--- config.mk ---
export PLATFORM = asap7
export DESIGN_NAME = frq_code_meter
export DESIGN_NICKNAME = d
export VERILOG_FILES = /design/src/rtl/frq_pkg.sv /design/src/rtl/frq_edge_sync.sv /design/src/rtl/frq_code_meter.sv
export SDC_FILE = /design/constraint.sdc
export NUM_CORES = 1
export LEC_CHECK = 0
export BUFFER_PORTS_ARGS = -buffer_cell BUFx2_ASAP7_75t_R
export CORE_ASPECT_RATIO = 1.75
export CORE_MARGIN = 1
export CORE_UTILIZATION = 45
export CORNER = BC
export CTS_CLUSTER_DIAMETER = 40
export DETAILED_ROUTE_END_ITERATION = 10
export HOLD_SLACK_MARGIN = 12.0
export PLACE_DENSITY = 0.66
export SYNTH_ARGS = -nofsm -noshare
export SYNTH_HDL_FRONTEND = slang
export SYNTH_SLANG_ARGS = --single-unit
--- constraint.sdc ---
# times in ps, capacitances in fF
create_clock -name clk -period 317 [get_ports clk]
set_clock_uncertainty 10 [all_clocks]
set_input_delay 15.85 -clock clk [delete_from_list [all_inputs] [get_ports clk]]
set_output_delay 15.85 -clock clk [all_outputs]
set_load 10 [all_outputs]
--- src/rtl/frq_pkg.sv ---
// -----------------------------------------------------------------------------
// frq_pkg
// Shared definitions for the frequency-select divider and the code meter.
// Both ends derive periods from period_of(), so the code-to-period mapping
// stays identical on the transmit and receive sides.
//   NUM_CODES : number of select codes (32)
//   CODE_W    : width of a select code
//   CNT_W     : width of the period counter
//   MC_W      : width of the consecutive-match counter
//   state_e   : meter FSM states
// -----------------------------------------------------------------------------
package frq_pkg;

    localparam int NUM_CODES = 32;
    localparam int CODE_W    = 5;
    localparam int CNT_W     = 8;
    localparam int MC_W      = 4;

    typedef enum logic [1:0] {
        IDLE    = 2'd0,
        MEASURE = 2'd1,
        LOCKED  = 2'd2
    } state_e;

    // Period in clk cycles produced by select code k: P(k) = 2*(k+1).
    function automatic logic [CNT_W-1:0] period_of(input logic [CODE_W-1:0] code);
        logic [CNT_W-1:0] ext;
        ext       = {3'b000, code};
        period_of = (ext + 8'd1) << 1;
    endfunction

    // Absolute difference of two counter values.
    function automatic logic [CNT_W-1:0] abs_diff(input logic [CNT_W-1:0] a,
                                                  input logic [CNT_W-1:0] b);
        logic [CNT_W-1:0] d;
        if (a >= b) begin
            d = a - b;
        end else begin
            d = b - a;
        end
        abs_diff = d;
    endfunction

endpackage

--- src/rtl/frq_edge_sync.sv ---
// -----------------------------------------------------------------------------
// frq_edge_sync
// Brings the asynchronous measured signal into the clk domain with a 2-FF
// synchronizer and produces a one-cycle pulse on each synchronized rising
// edge using one further delay FF. The pulse is consumed at the third clk
// edge after the input rises; that latency is constant and cancels out of
// edge-to-edge period measurements.
// Ports:
//   clk      in  system clock
//   reset_n  in  asynchronous active-low reset (clears the synchronizer)
//   sig_i    in  asynchronous input signal
//   rise_o   out one-cycle rising-edge pulse
// -----------------------------------------------------------------------------
module frq_edge_sync (
    input  logic clk,
    input  logic reset_n,
    input  logic sig_i,
    output logic rise_o
);

    logic sync1_q;
    logic sync2_q;
    logic dly_q;

    // Synchronizer chain and edge-detect delay stage.
    always_ff @(posedge clk or negedge reset_n) begin
        if (!reset_n) begin
            sync1_q <= 1'b0;
            sync2_q <= 1'b0;
            dly_q   <= 1'b0;
        end else begin
            sync1_q <= sig_i;
            sync2_q <= sync1_q;
            dly_q   <= sync2_q;
        end
    end

    // Both operands are flops, so the pulse is glitch-free.
    assign rise_o = sync2_q & ~dly_q;

endmodule

--- src/rtl/frq_code_meter.sv ---
// -----------------------------------------------------------------------------
// frq_code_meter
// Measures the period of sig_in in clk cycles, decodes it to the 5-bit
// frequency-select code that produced it and reports lock / error /
// loss-of-signal status. All outputs are registered.
// Parameters:
//   TOL        allowed |measured - P(k)| for a match
//   LOCK_COUNT consecutive identical matches needed to lock (1..15)
//   TIMEOUT    cycles without a rising edge before signal loss (< 255)
// Ports:
//   clk        in  system clock
//   reset_n    in  asynchronous active-low reset
//   sig_in     in  asynchronous measured signal
//   code_out   out decoded code, holds last locked value
//   code_valid out one-cycle pulse per matched measurement while locked
//   locked     out decoded code is stable
//   err        out one-cycle pulse when a period matches no code
//   no_signal  out no rising edge seen within TIMEOUT cycles
// -----------------------------------------------------------------------------
module frq_code_meter
    import frq_pkg::*;
#(
    parameter int TOL        = 0,
    parameter int LOCK_COUNT = 4,
    parameter int TIMEOUT    = 200
) (
    input  logic              clk,
    input  logic              reset_n,
    input  logic              sig_in,
    output logic [CODE_W-1:0] code_out,
    output logic              code_valid,
    output logic              locked,
    output logic              err,
    output logic              no_signal
);

    localparam logic [CNT_W-1:0] TOL_C     = CNT_W'(TOL);
    localparam logic [CNT_W-1:0] TIMEOUT_C = CNT_W'(TIMEOUT);
    localparam logic [MC_W-1:0]  LOCK_C    = MC_W'(LOCK_COUNT);
    localparam logic [CNT_W-1:0] CNT_MAX   = {CNT_W{1'b1}};
    localparam logic [MC_W-1:0]  MC_MAX    = {MC_W{1'b1}};

    logic                  rise_s;
    logic [NUM_CODES-1:0]  hit_s;
    logic                  match_found_s;
    logic [CODE_W-1:0]     match_code_s;
    logic [MC_W-1:0]       mc_inc_s;

    state_e                state_q,      state_d;
    logic [CNT_W-1:0]      cnt_q,        cnt_d;
    logic [MC_W-1:0]       match_cnt_q,  match_cnt_d;
    logic [CODE_W-1:0]     last_code_q,  last_code_d;
    logic [CODE_W-1:0]     code_out_q,   code_out_d;
    logic                  code_valid_q, code_valid_d;
    logic                  locked_q,     locked_d;
    logic                  err_q,        err_d;
    logic                  no_signal_q,  no_signal_d;

    frq_edge_sync u_edge_sync (
        .clk     (clk),
        .reset_n (reset_n),
        .sig_i   (sig_in),
        .rise_o  (rise_s)
    );

    // Decode ROM: flag every code within tolerance, then pick the lowest.
    always_comb begin
        hit_s        = '0;
        match_code_s = '0;
        for (int k = 0; k < NUM_CODES; k++) begin
            hit_s[k] = (abs_diff(cnt_q, period_of(CODE_W'(k))) <= TOL_C);
        end
        // Descending scan so the lowest matching code is written last.
        for (int k = NUM_CODES - 1; k >= 0; k--) begin
            match_code_s = hit_s[k] ? CODE_W'(k) : match_code_s;
        end
        match_found_s = |hit_s;
    end

    // Next-state, counter and output logic of the measurement FSM.
    always_comb begin
        state_d      = state_q;
        match_cnt_d  = match_cnt_q;
        last_code_d  = last_code_q;
        code_out_d   = code_out_q;
        code_valid_d = 1'b0;
        locked_d     = locked_q;
        err_d        = 1'b0;
        no_signal_d  = no_signal_q;
        mc_inc_s     = (match_cnt_q == MC_MAX) ? match_cnt_q : (match_cnt_q + 4'd1);

        // cnt restarts at 1 on every edge so its value at the next edge is the period.
        if (rise_s) begin
            cnt_d = 8'd1;
        end else if (cnt_q == CNT_MAX) begin
            cnt_d = cnt_q;
        end else begin
            cnt_d = cnt_q + 8'd1;
        end

        case (state_q)
            IDLE: begin
                // First edge only starts the period counter.
                if (rise_s) begin
                    no_signal_d = 1'b0;
                    match_cnt_d = 4'd0;
                    state_d     = MEASURE;
                end else begin
                    state_d     = IDLE;
                end
            end

            MEASURE: begin
                if (rise_s) begin
                    if (!match_found_s) begin
                        err_d       = 1'b1;
                        match_cnt_d = 4'd0;
                    end else if (match_code_s == last_code_q) begin
                        match_cnt_d = mc_inc_s;
                    end else begin
                        last_code_d = match_code_s;
                        match_cnt_d = 4'd1;
                    end
                    if (match_found_s && (match_cnt_d >= LOCK_C)) begin
                        state_d      = LOCKED;
                        locked_d     = 1'b1;
                        code_out_d   = last_code_d;
                        code_valid_d = 1'b1;
                    end else begin
                        state_d      = MEASURE;
                    end
                end else if (cnt_q == TIMEOUT_C) begin
                    no_signal_d = 1'b1;
                    locked_d    = 1'b0;
                    match_cnt_d = 4'd0;
                    state_d     = IDLE;
                end else begin
                    state_d     = MEASURE;
                end
            end

            LOCKED: begin
                if (rise_s) begin
                    if (match_found_s && (match_code_s == code_out_q)) begin
                        code_valid_d = 1'b1;
                    end else if (match_found_s) begin
                        locked_d     = 1'b0;
                        last_code_d  = match_code_s;
                        match_cnt_d  = 4'd1;
                        state_d      = MEASURE;
                    end else begin
                        err_d        = 1'b1;
                        locked_d     = 1'b0;
                        match_cnt_d  = 4'd0;
                        state_d      = MEASURE;
                    end
                end else if (cnt_q == TIMEOUT_C) begin
                    no_signal_d = 1'b1;
                    locked_d    = 1'b0;
                    match_cnt_d = 4'd0;
                    state_d     = IDLE;
                end else begin
                    state_d     = LOCKED;
                end
            end

            default: begin
                state_d     = IDLE;
                locked_d    = 1'b0;
                no_signal_d = 1'b1;
                match_cnt_d = 4'd0;
            end
        endcase
    end

    // State, counters and registered outputs.
    always_ff @(posedge clk or negedge reset_n) begin
        if (!reset_n) begin
            state_q      <= IDLE;
            cnt_q        <= 8'd0;
            match_cnt_q  <= 4'd0;
            last_code_q  <= 5'd0;
            code_out_q   <= 5'd0;
            code_valid_q <= 1'b0;
            locked_q     <= 1'b0;
            err_q        <= 1'b0;
            no_signal_q  <= 1'b1;
        end else begin
            state_q      <= state_d;
            cnt_q        <= cnt_d;
            match_cnt_q  <= match_cnt_d;
            last_code_q  <= last_code_d;
            code_out_q   <= code_out_d;
            code_valid_q <= code_valid_d;
            locked_q     <= locked_d;
            err_q        <= err_d;
            no_signal_q  <= no_signal_d;
        end
    end

    assign code_out   = code_out_q;
    assign code_valid = code_valid_q;
    assign locked     = locked_q;
    assign err        = err_q;
    assign no_signal  = no_signal_q;

endmodule

==> summary.md, run 1 <==
| Metric | Value |
|---|---|
| GP Congestion | approximately 0.57 |
| Pwr dens | around 16,000 nW/µm² |
| Cell accounting for the most synthesized area | DFFASRHQNx1 |
| Vias/cell | between 5 and 6 |
| Bufs on Longest Clock Path | 2 |
| Period minus WS final | between 300 and 400 ps |
| Dpl hpwl | ~500 µm |
| Post-synth top cells | 31 x DFFASRHQNx1, 27 x INVx1, 19 x NAND2x1 |
| Total track usage | 0.07616 |
| Ys async rst share | 1.000 |
| Largest stage delay, worst path | approximately 50 ps |
| Max Cap Viol | 0 |
| Mapped Area | 32.21 µm² |
| Worst EP required | 335 ps |
| Largest net degree at the start of global routing | 32 |
| FMAX | around 3.2 GHz |
| WS Path Type | reg -> reg |
| Die Ht | roughly 13 µm |
| Count leader, synth | DFFASRHQNx1 |
| Num Clock Sinks | 31 |
| Sequential-to-total area share from yosys stat | 0.3649 |
| Unrepaired setup endpoints after global routing | true |
| Crit-path cells | AND4x2, AND5x2, BUFx3, OR2x2, NOR3x1, XOR2x2, OR5x1, OR4x1, BUFx6f, NAND2x1, OA21x2 |
| CP Data Arrival Time | around 330 ps |
| # nets final | between 300 and 400 |
| Die Area | 110.7 µm² |
| Leakage power | about 24 nW |
| Setup TNS | 0 ps |
| Peak supply drop | about 0.0053 V |
| Synthesized area per cell | between 0.1 and 0.15 µm² |
| Antenna fix cells | 0 |
| Worst Setup End Kind | flip-flop |
| Slew at the pin closest to its max-slew limit | 102.3 ps |
| Reg clk slew, reported paths | about 15 ps |
| Vias in the first global route | roughly 2,400 |
| Top Ports | 12 |
| Post-synthesis simple-gate area fraction | 0.3078 |
| Endpoints failing hold | 0 |
| Worst skew pair latency | approximately 41 ps |
| Grt ovf | 0 |
| Reg-to-Reg Start | cnt_q[0] |
| Share of layout cells above drive strength 1 | 0.3994 |
| Standard-cell row count | 41 |
| Initial drt markers | 19 |
| Distinct cells, synth | 39 |
| Top FF cell, synth | DFFASRHQNx1 |
| Area added between synthesis and finish | 25.58% |
| DP Area | approximately 39 µm² |
| WL/cell | 1.585 µm |
| Ranking of synthesized cells by area | DFFASRHQNx1 36%, NAND2x1 5.2%, AND4x1 5.1% |
| Crit-path slowest cell | DFFASRHQNx1 |
| Outcome | complete, no violations |
| Die Span X | 8.395 µm |
| Adder-cell area share of the yosys netlist | 0.004074 |
| Syn Inst Count | 235 |
| # fillers | just over 400 |
| FF+latch count, synth | 31 |
| Number of routed nets with antenna violations | 0 |
| Drt pass-1 iters | 4 |
| I/O Buffers | 11 |
| Area fraction in compound gates after synthesis | 0.1901 |
| Hold Crit Class | in -> async |
| Crit Path Max Fanout | 8 |
| Wirelength, routed | 626 µm |
| Core ar. | 69.94 µm² |
| Period utilization | 0.9883 |
| Top cell type's share of synthesized area | 0.3649 |
| Worst setup SP type | flip-flop |
| Initial core utilization | 0.4605 |
| Slew HR | 0.6804 |
| Total CTS buffers | 5 |
| Synth warn | 1 |
| Final instance area | about 40 µm² |
| RR Endpoint | code_out[3] |
| Post-CTS Setup Bufs | 0 |
| Final setup vio count | 0 |
| First-pass GRT wire length | 1037 µm |
| CTS tree | built |
| Slew Viols, Final | 0 |
| Reg-to-reg setup timing slack | around 3.7 ps |
| DRC | 0 |
| Clock Tree Root | BUFx4 |
| Htree depth | 2 |
| Cell count of the worst reg-to-reg path | 11 |
| XOR/XNOR Fraction of Synth Area | 0.06519 |
| DR vias | ~2,300 |
| Combinational family with the most area after synthesis | simple AND/OR/NAND/NOR gates |
==> per-stage QoR <==
stage	hold slack, ps	std cells	worst slack, ps	util	total power [mW]
after floorplan	-19.94	265	0.09204	-	0.4545
after global routing	15.81	395	-4.290	0.5783	0.6817
after detailed placement	7.006	379	-1.409	0.5553	0.5392
after CTS	14.59	395	1.052	0.5770	0.6598
final	13.71	395	3.703	0.5783	0.6569
after global placement	6.984	379	1.810	0.5553	0.5378
==> how the worst max path moves through the flow <==
stage	slack, ps	endpoint	from	depth (start not counted)
floorplan	0.09	code_out[1]	cnt_q[2]	11
global placement	2	locked	cnt_q[0]	10
detailed placement	-1	locked	cnt_q[6]	10
CTS	1	locked	cnt_q[0]	10
global route	-4	code_out[3]	cnt_q[6]	10
finish	4	code_out[3]	cnt_q[0]	11
==> critical path: cells and delay by family (launching register included) <==
family	cells	cell delay (ps)
flip-flops	1	50
XOR/XNOR	1	21
AND/OR/NAND/NOR	7	165
AO/OA/AOI/OAI	1	17
buffers and inverters	2	33
==> per-layer routing <==
layer / routed length [µm] / vias up / track usage
M1: - / 955 / -
M2: 187 / 1296 / 0.1194
M3: 388 / 64 / 0.1889
M4: 21 / 21 / 0.02000
M5: 29 / 0 / 0.03545
M6: 0 / 0 / 0
M7: 0 / - / 0
==> state kept, by name, indices dropped and copies added (netlist names) <==
| name | cells |
|---|---|
| u_edge_sync.sync2_q | 1 |
| state_q | 2 |
| last_code_q | 5 |
| u_edge_sync.sync1_q | 1 |
| code_out | 5 |
| cnt_q | 8 |
| match_cnt_q | 4 |
| err | 1 |
| locked | 1 |
| no_signal | 1 |
| u_edge_sync.dly_q | 1 |
| code_valid | 1 |
==> layout by cell type (no fill, tap or decap), types with 5 or more instances in the layout <==
cell type,count
DFFASRHQNx1,31
TIEHIx1,31
INVx1,26
BUFx3,26
BUFx2,20
NAND2x1,18
AND4x1,14
OA21x2,13
AND2x2,12
AND3x1,11
OR2x2,9
OAI21x1,8
AO21x1,7
OR4x1,7
OA211x2,7
OR3x1,7
NOR2x1,6
XNOR2x2,6
XOR2x2,6
BUFx4,5
BUFx6f,5
==> report_power, final <==
group | leakage, nW | internal (mW) | switching [mW] | total, mW
sequential | 3.29 | 0.140 | 0.0277 | 0.168
combinational | 20.2 | 0.188 | 0.184 | 0.371
clock | 0.718 | 0.0647 | 0.0526 | 0.117
==> final cells by class <==
| type | instances | area (µm²) | share of cell area |
|---|---|---|---|
| inverters | 28 | 1.268 | 0.03136 |
| clock buffers | 7 | 0.8165 | 0.02019 |
| well taps | 82 | 2.391 | 0.05912 |
| flip-flops and latches | 31 | 11.75 | 0.2906 |
| multi-input cells | 165 | 18.39 | 0.4546 |
| clock inverters | 1 | 0.08748 | 0.002163 |
| tie cells | 31 | 1.356 | 0.03353 |
| repair buffers | 50 | 4.389 | 0.1085 |
==> what timing repair did <==
item | 4_1_cts | 5_1_grt
setup endpoints to repair | 2 | 10
pin swaps | 4 | 4
hold buffers | 8 | 0
endpoints found under the hold margin | 32 | 0
resized for setup | 2 | 3
cloned | 0 | 0
==> cell families after synthesis <==
logic type	Yosys count
buffers and inverters	38
AO/OA/AOI/OAI	51
flip-flops	31
AND/OR/NAND/NOR	100
adder cells (fa/ha/maj)	1
XOR/XNOR	13
other	1
No activity file was read; power rests on OpenSTA's default activity.
==> run 2, diff against run 1 <==
--- a/config.mk
+++ b/config.mk
@@ -6,6 +6,8 @@
 export NUM_CORES = 1
 export LEC_CHECK = 0
 export BUFFER_PORTS_ARGS = -buffer_cell BUFx2_ASAP7_75t_R
+export CELL_PAD_IN_SITES_DETAIL_PLACEMENT = 0
+export CELL_PAD_IN_SITES_GLOBAL_PLACEMENT = 1
 export CORE_ASPECT_RATIO = 1.75
 export CORE_MARGIN = 1
 export CORE_UTILIZATION = 45
@@ -13,7 +15,7 @@
 export CTS_CLUSTER_DIAMETER = 40
 export DETAILED_ROUTE_END_ITERATION = 10
 export HOLD_SLACK_MARGIN = 12.0
-export PLACE_DENSITY = 0.66
+export PLACE_DENSITY_LB_ADDON = 0.1
 export SYNTH_ARGS = -nofsm -noshare
 export SYNTH_HDL_FRONTEND = slang
 export SYNTH_SLANG_ARGS = --single-unit
==> run 2 against run 1 <==
The run now ends with setup timing unresolved. Via count rose by 1.9%. Flip-flop and latch count stayed put. First-iteration DRC count rose by 74%. Non-clock buffer count up 2. Global-route usage rose by 0.24 points. Routed wire length grew 5.3%. Sequential power hardly changed. Clock power is 10% higher. Register-to-register slack got worse by 6 ps. Cell count up 0.51%. Final area rose by 0.68%. Sequential share of layout area decreased by 0.20 points. Largest cell class unchanged.
==> summary.md, run 2 (same netlist as run 1, synthesis figures left out) <==
| Metric | Value |
|---|---|
| Initial core utilization | 0.4605 (unchanged) |
| Clock Tree Root | BUFx4 (unchanged) |
| Initial drt markers | 33 (was 19) |
| Die Area | 110.7 µm² (unchanged) |
| Max Cap Viol | 0 (unchanged) |
| WL/cell | 1.660 µm (was 1.585 µm) |
| Largest net degree at the start of global routing | 32 (unchanged) |
| Commonest cells after routing, fill and taps aside | 31 x DFFASRHQNx1, 31 x TIEHIx1, 27 x BUFx3 (was 31 x DFFASRHQNx1, 31 x TIEHIx1, 26 x INVx1, 26 x BUFx3, 20 x BUFx2) |
| Vias in the first global route | 2,333 (was 2,354) |
| Post-Layout Cell Count | 397 (was 395) |
| DR vias | 2,380 (was 2,336) |
| Worst setup SP type | flip-flop (unchanged) |
| CTS tree | built (unchanged) |
| Reg power frac | 0.254 (was 0.256) |
| CP most frequent cell | OR5x1 |
| I/O Buffers | 11 (unchanged) |
| Drt pass-1 iters | 4 (unchanged) |
| Crit-path cells | AND4x2, AND5x2, AO221x2, OR4x1, XNOR2x1, OR5x1, BUFx6f, OA21x2, OR5x1, OAI21x1 (was AND4x2, AND5x2, BUFx3, OR2x2, NOR3x1, XOR2x2, OR5x1, OR4x1, BUFx6f, NAND2x1, OA21x2) |
| DRC | 0 (unchanged) |
| WS Path Type | reg -> reg (unchanged) |
| Slew HR | 0.6760 (was 0.6804) |
| Period utilization | 1.006 (was 0.9883) |
| Failing checks | setup timing |
| Dpl hpwl | 534.7 µm (was 514.2 µm) |
| Die Span X | 8.395 µm (unchanged) |
| Top Ports | 12 (unchanged) |
| Crit-path slowest cell | DFFASRHQNx1 (unchanged) |
| Crit Path Max Fanout | 5 (was 8) |
| FMAX | 3.136 GHz (was 3.192 GHz) |
| Total track usage | 0.07859 (was 0.07616) |
| # nets final | 317 (was 315) |
| Num Clock Sinks | 31 (unchanged) |
| Number of routed nets with antenna violations | 0 (unchanged) |
| Combinational power share | 0.551 (was 0.565) |
| Period minus WS final | 318.9 ps (was 313.3 ps) |
| Total CTS buffers | 5 (unchanged) |
| Vias/cell | 5.995 (was 5.914) |
| Final setup vio count | 1 (was 0) |
| Final instance area | 40.72 µm² (was 40.44 µm²) |
| Slew at the pin closest to its max-slew limit | 103.7 ps (was 102.3 ps) |
| Antenna fix cells | 0 (unchanged) |
| Clock group share of total power | 0.194 (was 0.179) |
| First-pass GRT wire length | 1053 µm (was 1037 µm) |
| Bufs on Longest Clock Path | 2 (unchanged) |
| Worst Setup End Kind | flip-flop (unchanged) |
| Dpl cells | 378 (was 379) |
| Biggest register | cnt_q (unchanged) |
| Htree depth | 2 (unchanged) |
| Die Ht | 13.19 µm (unchanged) |
| Largest stage delay, worst path | 53 ps (was 50 ps) |
| Layout Utilization | 0.5822 (was 0.5783) |
| Worst skew pair latency | 41 ps (about the same) |
| Share of layout cells above drive strength 1 | 0.4063 (was 0.3994) |
| Reg clk slew, reported paths | 16 ps (was 15 ps) |
| Area added between synthesis and finish | 26.44% (was 25.58%) |
| Pwr dens | 16,320 nW/µm² (was 16,240 nW/µm²) |
| Unrepaired setup endpoints after global routing | true (unchanged) |
| Leakage power | 24.85 nW (was 24.18 nW) |
| Largest register FFs | 8 (unchanged) |
| Int Power | 0.3992 mW (was 0.3927 mW) |
| Core ar. | 69.94 µm² (unchanged) |
| Worst setup margin | -1.886 ps (was 3.703 ps) |
| Sw Ratio | 0.3992 (was 0.4022) |
| Switch Pwr | 0.2652 mW (was 0.2642 mW) |
| Peak supply drop | 0.004069 V (was 0.005266 V) |
| Endpoints failing hold | 0 (unchanged) |
| CP Data Arrival Time | 336 ps (was 331 ps) |
| Standard-cell row count | 41 (unchanged) |
| Hold Crit Class | in -> async (unchanged) |
| Grt ovf | 0 (unchanged) |
| Slew Viols, Final | 0 (unchanged) |
| Wirelength, routed | 659 µm (was 626 µm) |
| Hold slack | 12.06 ps (was 13.71 ps) |
| DP Area | 38.75 µm² (was 38.84 µm²) |
| Outcome | complete, but fails checks (was complete, no violations) |
| GP Congestion | 0.5630 (was 0.5719) |
| Worst EP required | 334 ps (was 335 ps) |
==> run 2: cell types whose count changed in the layout (fill, tap and decap cells not counted), sizes merged <==
| cell | change |
|---|---|
| BUF | +2 |
==> run 2: per-stage QoR <==
step | setup WS [ps] | setup TNS, ps | power [mW]
after CTS | -0.06259 | -0.06259 | 0.6651
final | -1.886 | -1.886 | 0.6644
after floorplan | 0.09204 | 0 | 0.4545
after detailed placement | -3.224 | -8.648 | 0.5338
after global placement | -2.116 | -2.577 | 0.5329
after global routing | -7.928 | -37.62 | 0.6873
==> run 2: power by group through the flow <==
| stage | Combinational [mW] | Sequential (mW) | Clock, mW |
|---|---|---|---|
| 2_1_floorplan | 0.291 | 0.163 | 0 |
| 3_3_place_gp | 0.361 | 0.172 | 0 |
| 3_5_place_dp | 0.362 | 0.172 | 0 |
| 4_1_cts | 0.365 | 0.169 | 0.131 |
| 5_1_grt | 0.381 | 0.171 | 0.136 |
| 6_report | 0.366 | 0.169 | 0.129 |
==> run 2: final timing paths <==
path / start / slack [ps] / depth (start not counted) / end
setup / recovery: cnt_q[0] / -2 / 10 / locked
hold / removal: reset_n / 12 / 4 / last_code_q[4]
setup reg to reg: cnt_q[0] / -2 / 10 / locked
hold reg to reg: u_edge_sync.sync1_q / 22 / 1 / u_edge_sync.sync2_q
max in group asynchronous: reset_n / 234 / 4 / no_signal
min in group clk: u_edge_sync.sync1_q / 22 / 1 / u_edge_sync.sync2_q
==> run 2: worst max-delay path, delay by kind of cell, from the launching register on <==
kind,cells,cell delay (ps)
buffers and inverters,1,17
flip-flops,1,53
XOR/XNOR,1,19
AND/OR/NAND/NOR,5,142
AO/OA/AOI/OAI,3,59
==> run 2: layer usage <==
metal / up-vias / wire [µm] / GRT usage
M3: 85 / 400 / 0.1950
M4: 29 / 28 / 0.01769
M2: 1308 / 191 / 0.1210
M1: 958 / - / -
M6: 0 / 0 / 0
M5: 0 / 37 / 0.04179
M7: - / 0 / 0
==> run 2: repair_timing <==
action / in CTS / in global routing
pin swaps: 7 / 4
endpoints found under the hold margin: 32 / 0
setup buffers: 1 / 2
endpoints found under the setup margin: 9 / 15
hold buffers: 8 / 0
gates resized for setup: 3 / 3
==> run 2: layout make-up <==
cell class	count	area, µm²
fill	414	29.22
multi-input combinational	165	18.34
sequential	31	11.75
timing repair buffer	52	4.622
tap	82	2.391
tie	31	1.356
inverter	28	1.268
clock buffer	7	0.9185
clock inverter	1	0.07290
==> run 3, diff against run 2 <==
--- a/config.mk
+++ b/config.mk
@@ -16,6 +16,7 @@
 export DETAILED_ROUTE_END_ITERATION = 10
 export HOLD_SLACK_MARGIN = 12.0
 export PLACE_DENSITY_LB_ADDON = 0.1
+export REMOVE_ABC_BUFFERS = 1
 export SYNTH_ARGS = -nofsm -noshare
 export SYNTH_HDL_FRONTEND = slang
 export SYNTH_SLANG_ARGS = --single-unit
==> run 3 against run 2 <==
Combinational power grew 11%. Die area stayed put. Sequential share of layout area decreased by 0.68 points. Via count up 3.2%. Routed wire length grew 0.76%. Critical path depth is 1 higher. Hold slack improved by 0.26 ps. The flow still finishes with violations (setup timing). Core utilization rose by 1.4 points. Final area up 2.4%. Register-to-register slack about the same. Clock power is 5% lower.
==> summary.md, run 3 (same netlist as run 1, synthesis figures left out) <==
| Metric | Value |
|---|---|
| Grt ovf | 0 (unchanged) |
| GP Congestion | 0.5632 (was 0.5630) |
| CP Buf/Inv Count | 2 (was 1) |
| Die Area | 110.7 µm² (unchanged) |
| Cell count of the worst reg-to-reg path | 11 (was 10) |
| DP Area | 39.07 µm² (was 38.75 µm²) |
| Max Cap Viol | 0 (unchanged) |
| Crit-path cells | AND4x2, AND5x2, AO221x2, BUFx6f, NOR3x2, XOR2x2, OR5x1, BUFx3, OA21x2, OR5x1, OAI21x1 (was AND4x2, AND5x2, AO221x2, OR4x1, XNOR2x1, OR5x1, BUFx6f, OA21x2, OR5x1, OAI21x1) |
| Biggest register | cnt_q (unchanged) |
| CTS tree | built (unchanged) |
| Failing checks | setup timing (unchanged) |
| Vias/cell | 6.064 (was 5.995) |
| Number of routed nets with antenna violations | 0 (unchanged) |
| Top Ports | 12 (unchanged) |
| Delay-heaviest family, CP | simple AND/OR/NAND/NOR gates (unchanged) |
| Initial core utilization | 0.4605 (unchanged) |
| Worst EP required | 335 ps (was 334 ps) |
| Crit-path slowest cell | DFFASRHQNx1 (unchanged) |
| Wirelength, routed | 664 µm (was 659 µm) |
| Worst setup SP type | flip-flop (unchanged) |
| Antenna fix cells | 0 (unchanged) |
| RR Endpoint | locked (unchanged) |
| Die Ht | 13.19 µm (unchanged) |
| Bufs on Longest Clock Path | 2 (unchanged) |
| Outcome | complete, but fails checks (unchanged) |
| Hold slack | 12.33 ps (was 12.06 ps) |
| Dpl cells | 382 (was 378) |
| Total track usage | 0.07797 (was 0.07859) |
| Footprint of the multi-input gates | 18.65 µm² (was 18.34 µm²) |
| Worst skew pair latency | 42 ps (was 41 ps) |
| Largest net degree at the start of global routing | 32 (unchanged) |
| Endpoints failing hold | 0 (unchanged) |
| I/O Buffers | 11 (unchanged) |
| Final instance area | 41.70 µm² (was 40.72 µm²) |
| # nets final | 325 (was 317) |
| Pwr dens | 16,690 nW/µm² (was 16,320 nW/µm²) |
| DR vias | 2,456 (was 2,380) |
| WS Path Type | reg -> reg (unchanged) |
| WL/cell | 1.640 µm (was 1.660 µm) |
| Vias in the first global route | 2,432 (was 2,333) |
| Die Span X | 8.395 µm (unchanged) |
| Final setup vio count | 2 (was 1) |
| Post-Layout Cell Count | 405 (was 397) |
| DRC | 0 (unchanged) |
| Unrepaired setup endpoints after global routing | true (unchanged) |
| Leakage power | 25.56 nW (was 24.85 nW) |
| Worst Setup End Kind | flip-flop (unchanged) |
| Reg-to-reg setup timing slack | -2 ps (about the same) |
| Worst setup margin | -2.240 ps (was -1.886 ps) |
| Share of layout cells above drive strength 1 | 0.4241 (was 0.4063) |
| Clock Tree Root | BUFx4 (unchanged) |
| Peak supply drop | 0.003629 V (was 0.004069 V) |
| Layout Utilization | 0.5962 (was 0.5822) |
| CP Data Arrival Time | 337 ps (was 336 ps) |
| Most common cell after layout, fill and taps aside | BUFx3 |
| Reg clk slew, reported paths | 17 ps (was 16 ps) |
| Sequential standard cell area | 11.75 µm² (unchanged) |
| Area added between synthesis and finish | 29.47% (was 26.44%) |
| Slew at the pin closest to its max-slew limit | 103.2 ps (was 103.7 ps) |
| Largest register FFs | 8 (unchanged) |
| FMAX | 3.132 GHz (was 3.136 GHz) |
| # fillers | 425 (was 414) |
| Largest stage delay, worst path | 52 ps (was 53 ps) |
| First-pass GRT wire length | 1081 µm (was 1053 µm) |
| Period utilization | 1.007 (was 1.006) |
| Htree depth | 2 (unchanged) |
| Standard-cell row count | 41 (unchanged) |
| Core ar. | 69.94 µm² (unchanged) |
| Total CTS buffers | 5 (unchanged) |
| Crit Path Max Fanout | 5 (unchanged) |
| Hold Crit Class | in -> async (unchanged) |
| Reg-to-Reg Start | cnt_q[0] (unchanged) |
| Slew HR | 0.6774 (was 0.6760) |
| Num Clock Sinks | 31 (unchanged) |
| Dpl hpwl | 527.5 µm (was 534.7 µm) |
| Commonest cells after routing, fill and taps aside | 34 x BUFx3, 31 x DFFASRHQNx1, 31 x TIEHIx1 (was 31 x DFFASRHQNx1, 31 x TIEHIx1, 27 x BUFx3) |
| Period minus WS final | 319.2 ps (was 318.9 ps) |
| Slew Viols, Final | 0 (unchanged) |
| Initial drt markers | 22 (was 33) |
| CP most frequent cell | OR5x1 (unchanged) |
| Drt pass-1 iters | 3 (was 4) |
run 3: changes by cell type in the layout (fill, tap and decap cells not counted), sizes merged:
| cell | previous run | this run |
|---|---|---|
| INV | 29 | 30 |
| BUF | 59 | 66 |
run 3: timing repair:
| action | in CTS | in global routing |
|---|---|---|
| setup buffers | 2 | 5 |
| gates resized for setup | 2 | 7 |
| pin swaps | 3 | 11 |
| endpoints found under the setup margin | 6 | 12 |
| endpoints found under the hold margin | 32 | 0 |
| hold buffers | 8 | 0 |
run 3: metal layers:
layer	track usage	share of wire	wire length, µm	vias up
M7	0	0	0	-
M4	0.01462	0.033	22	20
M2	0.1296	0.31	209	1395
M6	0	0	0	0
M5	0.03172	0.036	24	0
M3	0.1953	0.61	407	68
M1	-	-	-	973
run 3: worst register-to-register path, stage delays in order, from the launching register on:
cell and delay [ps]:
DFFASRHQNx1 52, AND4x2 38, AND5x2 28, AO221x2 19, BUFx6f 14, NOR3x2 10, XOR2x2 21, OR5x1 35
BUFx3 17, OA21x2 21, OR5x1 32, OAI21x1 7
run 3: area by class of cell:
| class | instances | area share |
|---|---|---|
| multi-input combinational | 165 | 0.4472 |
| sequential | 31 | 0.2818 |
| timing repair buffer | 60 | 0.1290 |
| tap | 82 | 0.05734 |
| tie | 31 | 0.03252 |
| inverter | 28 | 0.03007 |
| clock buffer | 6 | 0.01783 |
| clock inverter | 2 | 0.004196 |
run 3: worst max path at each step:
| stage | start | to | slack (ps) | cells after the start |
|---|---|---|---|---|
| global route | cnt_q[0] | locked | -8 | 11 |
| detailed placement | cnt_q[0] | locked | -6 | 10 |
| global placement | cnt_q[0] | locked | -4 | 10 |
| CTS | cnt_q[2] | match_cnt_q[0] | -0.9 | 11 |
| finish | cnt_q[0] | locked | -2 | 11 |
| floorplan | cnt_q[3] | code_out[1] | -28 | 9 |
run 3: stage by stage:
stage | power [mW] | worst slack [ps] | TNS, ps
after floorplan | 0.4391 | -28.15 | -246.1
after global placement | 0.5394 | -3.785 | -3.785
after detailed placement | 0.5405 | -5.971 | -5.971
after CTS | 0.6859 | -0.8876 | -1.633
after global routing | 0.7194 | -8.462 | -30.70
final | 0.6958 | -2.240 | -2.702
run 3: power by group:
part	internal, mW	leakage (nW)	total (mW)	switching [mW]
Combinational	0.211	21.5	0.405	0.194
Clock	0.0631	0.739	0.122	0.0593
Sequential	0.140	3.29	0.169	0.0284
Total	0.414	25.6	0.696	0.281
